[config.mk]
export PLATFORM = asap7
export DESIGN_NAME = fft2_pair_feeder
export DESIGN_NICKNAME = d
export VERILOG_FILES = /design/src/rtl/fft2_pair_feeder.sv
export SDC_FILE = /design/constraint.sdc
export NUM_CORES = 1
export LEC_CHECK = 0
export BUFFER_PORTS_ARGS = -buffer_cell BUFx2_ASAP7_75t_R
export CELL_PAD_IN_SITES_DETAIL_PLACEMENT = 1
export CELL_PAD_IN_SITES_GLOBAL_PLACEMENT = 2
export CORE_MARGIN = 1
export CORE_UTILIZATION = 44
export CORNER = BC
export DETAILED_ROUTE_END_ITERATION = 10
export MAX_ROUTING_LAYER = M5
export PLACE_DENSITY_LB_ADDON = 0.1
export SLEW_MARGIN = 10
export SYNTH_ARGS = -nofsm -noshare
export SYNTH_HDL_FRONTEND = slang
export SYNTH_SLANG_ARGS = --single-unit
[constraint.sdc]
# times in ps, capacitances in fF
create_clock -name clk -period 460 [get_ports clk]
set_clock_uncertainty 10 [all_clocks]
set_input_delay 23 -clock clk [delete_from_list [all_inputs] [get_ports clk]]
set_output_delay 23 -clock clk [all_outputs]
set_load 0.5 [all_outputs]
[src/rtl/fft2_pair_feeder.sv]
// fft2_pair_feeder: buffers the first half of each N-sample frame and emits
// (x[n], x[n+N/2]) pairs on registered outputs for a radix-2 DIF butterfly.
// Build macro FFT2_FEEDER_LAST_CHECK_EN adds the s_last input and the
// frame_err output. Without it, framing comes purely from the sample counter.
module fft2_pair_feeder #(
  parameter  int unsigned N    = 8,
  parameter  int unsigned DW   = 32,
  localparam int unsigned HALF = N / 2,
  localparam int unsigned IW   = (HALF > 1) ? $clog2(HALF) : 1,
  localparam int unsigned KW   = $clog2(N)
) (
  input  logic          clk,
  input  logic          rst,
`ifdef FFT2_FEEDER_LAST_CHECK_EN
  input  logic          s_last,
  output logic          frame_err,
`endif
  input  logic [DW-1:0] s_re,
  input  logic [DW-1:0] s_img,
  input  logic          s_valid,
  output logic          s_ready,
  output logic [DW-1:0] a_re,
  output logic [DW-1:0] a_img,
  output logic [DW-1:0] b_re,
  output logic [DW-1:0] b_img,
  output logic          p_valid,
  input  logic          p_ready,
  output logic [IW-1:0] p_idx,
  output logic          p_last
);

  typedef enum logic {FILL = 1'b0, PAIR = 1'b1} state_t;

  state_t        r_state;
  logic [KW-1:0] r_k;
  logic [DW-1:0] r_a_re, r_a_img, r_b_re, r_b_img;
  logic          r_p_valid;
  logic [IW-1:0] r_p_idx;
  logic          r_p_last;

  // First-half storage; written only in FILL, read only in PAIR
  logic [DW-1:0] r_buf_re  [HALF];
  logic [DW-1:0] r_buf_img [HALF];

  logic          w_accept;
  logic          w_load;
  logic          w_k_end;
  logic          w_half_end;
  logic          w_early;
  logic          w_frame_end;
  logic [IW-1:0] w_widx;
  logic [IW-1:0] w_ridx;

  // Output register may refill whenever it is empty or being drained
  assign s_ready     = (r_state == FILL) || !r_p_valid || p_ready;
  assign w_accept    = s_valid && s_ready;
  assign w_load      = w_accept && (r_state == PAIR);
  assign w_k_end     = (r_k == KW'(N - 1));
  assign w_half_end  = (r_k == KW'(HALF - 1));
  assign w_widx      = IW'(r_k);
  assign w_ridx      = IW'(r_k - KW'(HALF));
  assign w_frame_end = w_k_end || w_early;

`ifdef FFT2_FEEDER_LAST_CHECK_EN
  logic r_frame_err;

  // Early s_last restarts the frame after the sample is handled normally
  assign w_early   = s_last && !w_k_end;
  assign frame_err = r_frame_err;

  // One-cycle pulse when s_last disagrees with the counter's frame end
  always_ff @(posedge clk or posedge rst) begin
    if (rst) begin
      r_frame_err <= 1'b0;
    end else begin
      r_frame_err <= w_accept && (s_last != w_k_end);
    end
  end
`else
  assign w_early = 1'b0;
`endif

  // Buffer write during FILL; contents need no reset
  always_ff @(posedge clk) begin
    if (w_accept && (r_state == FILL)) begin
      r_buf_re[w_widx]  <= s_re;
      r_buf_img[w_widx] <= s_img;
    end
  end

  // Frame FSM, sample counter and registered pair outputs
  always_ff @(posedge clk or posedge rst) begin
    if (rst) begin
      r_state   <= FILL;
      r_k       <= '0;
      r_a_re    <= '0;
      r_a_img   <= '0;
      r_b_re    <= '0;
      r_b_img   <= '0;
      r_p_valid <= 1'b0;
      r_p_idx   <= '0;
      r_p_last  <= 1'b0;
    end else begin
      if (w_load) begin
        r_a_re    <= r_buf_re[w_ridx];
        r_a_img   <= r_buf_img[w_ridx];
        r_b_re    <= s_re;
        r_b_img   <= s_img;
        r_p_idx   <= w_ridx;
        r_p_last  <= w_k_end;
        r_p_valid <= 1'b1;
      end else if (p_ready) begin
        r_p_valid <= 1'b0;
      end

      if (w_accept) begin
        if (w_frame_end) begin
          r_k     <= '0;
          r_state <= FILL;
        end else begin
          r_k <= r_k + KW'(1);
          if ((r_state == FILL) && w_half_end) begin
            r_state <= PAIR;
          end
        end
      end
    end
  end

  assign a_re    = r_a_re;
  assign a_img   = r_a_img;
  assign b_re    = r_b_re;
  assign b_img   = r_b_img;
  assign p_valid = r_p_valid;
  assign p_idx   = r_p_idx;
  assign p_last  = r_p_last;

endmodule

==> results of run 1 <==
logic make-up (layout without fill, tap and decap cells):
family | Yosys count | in the layout | share of synthesized area
xor gates and xnor gates | 2 | 2 | 0.00117
other | 1 | 136 | 0.000159
buffers and inverters | 513 | 888 | 0.112
DFF | 392 | 392 | 0.459
AOI/OAI and AO/OA | 587 | 587 | 0.272
and+or+nand+nor | 463 | 463 | 0.156
worst reg2reg max path, delay by kind of cell (launching register included):
family,cells,stage delay (ps)
flops,1,65
buf+inv,1,34
compound gates,2,280
cell usage after synthesis, types with 2 or more instances:
library cell  number  area (um^2)
AND3x4             2        0.408
BUFx6f            24         3.50
OR4x1             67         6.84
OA21x2            70         7.14
AND4x1            65         6.63
XNOR2x2            2        0.321
AND3x1           125         10.9
BUFx3             50         4.37
DFFHQNx1         256         74.6
AOI21x1            4        0.467
AO31x2            64         14.9
BUFx2            102         7.44
NAND2x1          131         11.5
AO21x1           216         18.9
INVx1            326         14.3
OR3x1              2        0.175
BUFx4f             6        0.700
AO21x2            40         4.08
DFFASRHQNx1      136         51.6
OA31x2            65         14.2
INVx2              4        0.233
NOR2x1            63         5.51
AND2x2             3        0.262
OA211x2          128         14.9
sequential cells by signal (all words and copies together), names as in the netlist, 2 cells and up:
name	count
r_k	3
a_re	32
b_re	32
r_buf_img	128
r_buf_re	128
a_img	32
p_idx	2
b_img	32
where the power goes:
| group | switching, mW | total (mW) | internal [mW] |
|---|---|---|---|
| Sequential | 0.304 | 2.71 | 2.41 |
| Clock | 0.468 | 1.03 | 0.560 |
| Combinational | 1.59 | 3.31 | 1.72 |
| Total | 2.36 | 7.05 | 4.68 |
worst max path at each step:
| stage | cells past startpoint | startpoint | slack [ps] | end |
|---|---|---|---|---|
| floorplan | 1 | rst | 173 | a_img[0] |
| CTS | 6 | r_state | 135 | r_buf_img[0][3] |
| detailed placement | 4 | r_k[0] | 147 | r_buf_img[3][31] |
| finish | 3 | r_k[1] | 64 | a_img[10] |
| global placement | 5 | r_k[1] | 151 | r_buf_re[2][31] |
| global route | 6 | r_k[1] | 116 | r_buf_img[2][31] |
routing by layer:
layer / wire length (um) / share of wire
M2: 3020 / 0.43
M3: 3370 / 0.48
M4: 527 / 0.075
M5: 133 / 0.019
M6: 0 / 0
M7: 0 / 0
cells in the final DEF (no fill, tap or decap), types with 5 or more instances in the layout:
cell type	n
AND3x1	125
AND4x1	64
AO21x1	216
AO21x2	40
AO31x2	64
BUFx12	6
BUFx16f	20
BUFx2	489
BUFx3	19
BUFx6f	14
BUFx8	5
DFFASRHQNx1	136
DFFHQNx1	256
INVx1	325
NAND2x1	130
NOR2x1	62
OA211x2	128
OA21x2	70
OA31x2	65
OR4x1	66
TIEHIx1	136
layout make-up:
cell class / count / area share
Clock buffer: 37 / 0.0289
Clock inverter: 3 / 0.000824
Tie cell: 136 / 0.0187
Tap cell: 184 / 0.0168
Timing Repair Buffer: 518 / 0.123
Inverter: 330 / 0.0457
Multi-Input combinational cell: 1052 / 0.370
Sequential cell: 392 / 0.396
per-stage QoR:
stage,cells,instance area [um^2],utilization,power [mW]
global route,2652,319,0.514,7.24
floorplan,2093,281,-,5.35
finish,2652,319,0.514,7.05
global placement,2327,288,0.465,5.80
CTS,2652,319,0.514,7.01
detailed placement,2327,288,0.465,5.82
==> impl_metrics.toml, run 1 <==
[critical_path]
timing.rr.end = "a_img[10]"
reg2reg_slack_ps = 64
required_ps = 513
cpPeakStageDelay_ps = 94
regToRegStartpoint = "r_k[1]"
worst-r2r-cell-count = 3
crit_arrival_ps = 449
cp_slowest_cell = "OA211x2"
path_delay_family = "compound AO/OA/AOI/OAI gates"
crit_path_max_fanout = 146
endpoint_kind = "flip-flop"
crit_type = "flip-flop to flip-flop"
crit_chain = "BUFx6f -> OA211x2 -> OA31x2"
cp_num_buf_inv = 1
critPathLaunchType = "flip-flop"

[synth]
yosysWarnings = 1
synthArstFlopShare = 0.347
synth-seq-cells = 392
avgSynthCellArea_um2 = 0.140
synthFlopType = "DFFHQNx1"
seq_area_frac_synth = 0.459
synth.distinct_cells = 31
syn_area_um2 = 275
syn-instance-count = 1958

[power]
vdd_drop_max_v = 0.0120
leakagePower_nw = 167
p_per_area_nw_per_um2 = 22100

[job]
cap_viol_max_count = 0

[clock_tree]
cts_hold_buf = 285
cts_buffers = 22
clk_latency_ps = 72
htreeDepth = 1
cts_buffer_depth = 3
cts_tree = "built"
clk_pin_slew_worst_paths_ps = 17
cts_setup_buffers = 0
cts_resized = 0
root_buffer = "BUFx8"
cts.sinks = 392

[grt]
grt_pass1_vias = 18900
grt_pass1_wl_mm = 10.6
grt_overflow_total = 0
track_usage = 0.148
grt_max_degree = 147
grtUsagem2 = 0.283
gr-max-usage-layer = "M2"
grt.m4_usage = 0.0211
use_m3 = 0.232

[layout]
fillers = 4162
num-nets-final = 2520
seq_area_um2 = 126
syn_to_final_growth_pct = 15.9
insertedDiodeCount = 0
multi_input_area_um2 = 118
drive_above_1_share = 0.383

[routing]
wl_per_cell_um = 2.66
viasPerCell = 7.52
drtIter0Drc = 373
vias = 19900
dr.pass1.iters = 4
routed_wl_mm = 7.05
ant_nets = 0
drc = 0

[hold_path]
min_from = "s_img[23]"
hold_class = "input pin to flip-flop"
worstHoldPathCells = 6
hold_end = "r_buf_img[2][23]"

[sta]
setup_viol = 0
final_hold_viol_count = 0
maxSlewViolCount = 116
slew_headroom = -0.681
tns_ps = 0
worst_slack_ps = 63.7
tightest_slew_ps = 538
period_minus_slack_ps = 396
fin_hold_ws_ps = 4.25
rsz0062_at_grt = "no"
timing.fmax_mhz = 2520
period_share = 0.862

[placement]
hpwl_mm = 3.74
post-place-ws_ps = 147
port_buffers = 200
gp_congestion = 0.574

[floorplanning]
die_w_um = 27.0
initial_core_util = 0.444
die_area_um2 = 729
core_um2 = 620
rows = 92
io_pins = 201
die_h_um = 27.0

[outcome]
run_status = "finished with violations"
violations = "max-slew violations"
Power figures use the tool's default switching activity.
==> run 2: changes to the inputs <==
GPL_TIMING_DRIVEN = 0   (was not set)
==> run 2 against run 1 <==
Against the previous run: the flow now finishes without violations; flip-flop and latch count stayed put; fmax is 40% higher; sequential power hardly changed; global-route usage is 1.9 points higher; combinational power is 6.3% higher; wire length is 14% higher; die area stayed put; sequential share of layout area is 1.7 points lower; critical endpoint is now s_ready.
==> impl_metrics.toml, run 2 (synthesis results as in run 1) <==
[clock_tree]
cts_resized = 0
cts_tree = "built"
clk_pin_slew_worst_paths_ps = 18
cts_buffers = 22
cts_setup_buffers = 0
cts_hold_buf = 298
clk_latency_ps = 72
root_buffer = "BUFx8"
cts_buffer_depth = 3
cts.sinks = 392
htreeDepth = 1

[sta]
tightest_slew_ps = 108
worst_slack_ps = 177
rsz0062_at_grt = "no"
period_share = 0.615
period_minus_slack_ps = 283
setup_viol = 0
tns_ps = 0
timing.fmax_mhz = 3530
slew_headroom = 0.663
final_hold_viol_count = 0
maxSlewViolCount = 0

[placement]
gp_congestion = 0.617
post-place-ws_ps = 248
hpwl_mm = 5.40
dpl.cell_count = 2479
port_buffers = 199

[routing]
wl_per_cell_um = 2.84
dr.pass1.iters = 4
ant_nets = 0
drtIter0Drc = 345
routed_wl_mm = 8.01
drc = 0
vias = 21100
viasPerCell = 7.50

[grt]
grt_pass1_vias = 19700
grt_max_degree = 48
grt_pass1_wl_mm = 11.7
grt_overflow_total = 0
track_usage = 0.167

[critical_path]
regToRegStartpoint = "p_valid"
endpoint = "s_ready"
crit_type = "flip-flop to primary output"
endpoint_kind = "primary output"
worst-r2r-cell-count = 5
required_ps = 427
startpoint = "r_state"
crit_path_max_fanout = 10
reg2reg_slack_ps = 237
critPathLaunchType = "flip-flop"
timing.rr.end = "a_img[9]"
crit_arrival_ps = 250

[floorplanning]
rows = 92
die_w_um = 27.0
core_um2 = 620
io_pins = 201
initial_core_util = 0.444
die_h_um = 27.0
die_area_um2 = 729

[power]
switchingPower_mw = 2.52
vdd_drop_max_v = 0.00601
p_per_area_nw_per_um2 = 21800
p_comb_frac = 0.486
leakagePower_nw = 180
internal_power_mw = 4.72
sw_frac_of_total = 0.348
clkPwrFrac = 0.141
power_frac_seq = 0.373
finalPower_mw = 7.25

[layout]
reg.largest.list = "r_buf_img x128, r_buf_re x128"
layout_common_cells = "599 x BUFx2, 325 x INVx1, 256 x DFFHQNx1, 216 x AO21x1"
drive_above_1_share = 0.420
fin_cells = 2817
num-nets-final = 2685
layout_commonest_cell = "BUFx2"
syn_to_final_growth_pct = 21.2
insertedDiodeCount = 0

[hold_path]
hold_class = "input pin to flip-flop"
worstHoldPathCells = 6

[job]
cap_viol_max_count = 0

[outcome]
run_status = "finished clean"
run 2: changes by cell type in the layout (fill, tap and decap cells not counted), moves of 2 or more:
cell,before,now
INVx3,4,6
BUFx3,19,50
BUFx6f,14,24
BUFx4f,2,9
INVx2,2,4
BUFx2,489,599
BUFx16f,20,23
CKINVDCx5p33,0,2
BUFx12,6,3
run 2: how the worst min path moves through the flow:
stage                                start               end  slack (ps)
after CTS                        s_img[13]  r_buf_img[3][13]        0.04
final                             s_re[14]   r_buf_re[3][14]           1
after global placement    r_buf_img[1][31]  r_buf_img[1][31]          28
after detailed placement               rst          b_img[8]          26
after floorplan                    s_re[0]    r_buf_re[0][0]          17
after global routing               s_re[7]    r_buf_re[3][7]         0.5
run 2: area by class of cell:
| cell class | instances | area (um^2) |
|---|---|---|
| tap | 184 | 5.37 |
| clock inverter | 8 | 1.09 |
| inverter | 330 | 14.5 |
| clock buffer | 32 | 8.70 |
| fill | 4308 | 287 |
| multi-input combinational | 1052 | 118 |
| tie | 136 | 5.95 |
| timing repair buffer | 500 | 37.2 |
| sequential | 392 | 126 |
| buffer | 183 | 16.3 |
run 2: metal layers:
metal	global-route usage	wire, um	up-vias
M5	0.0167	147	0
M6	-	0	0
M7	-	0	-
M3	0.268	3880	1059
M1	-	-	7796
M2	0.316	3350	12100
M4	0.0241	633	147
run 2: critical path, cell delays in order, from the launching register on:
cell and delay [ps]:
DFFASRHQNx1 43, BUFx4f 22, BUFx2 30, BUFx2 34, OR3x1 24, BUFx2 14
run 2: power groups by stage:
stage / clock network, mW / registers (mW) / logic [mW]
2_1_floorplan: 0 / 2.72 / 2.62
3_3_place_gp: 0 / 2.75 / 3.29
3_5_place_dp: 0 / 2.75 / 3.31
4_1_cts: 1.03 / 2.71 / 3.51
5_1_grt: 1.06 / 2.73 / 3.66
6_report: 1.02 / 2.70 / 3.52
run 2: metrics by stage:
stage          hold WS, ps   util  instance area (um^2)
6_report              1.24  0.538                   333
3_5_place_dp          26.0  0.487                   302
2_1_floorplan         16.6      -                   281
5_1_grt              0.504  0.538                   333
3_3_place_gp          27.8  0.485                   301
4_1_cts             0.0386  0.538                   333
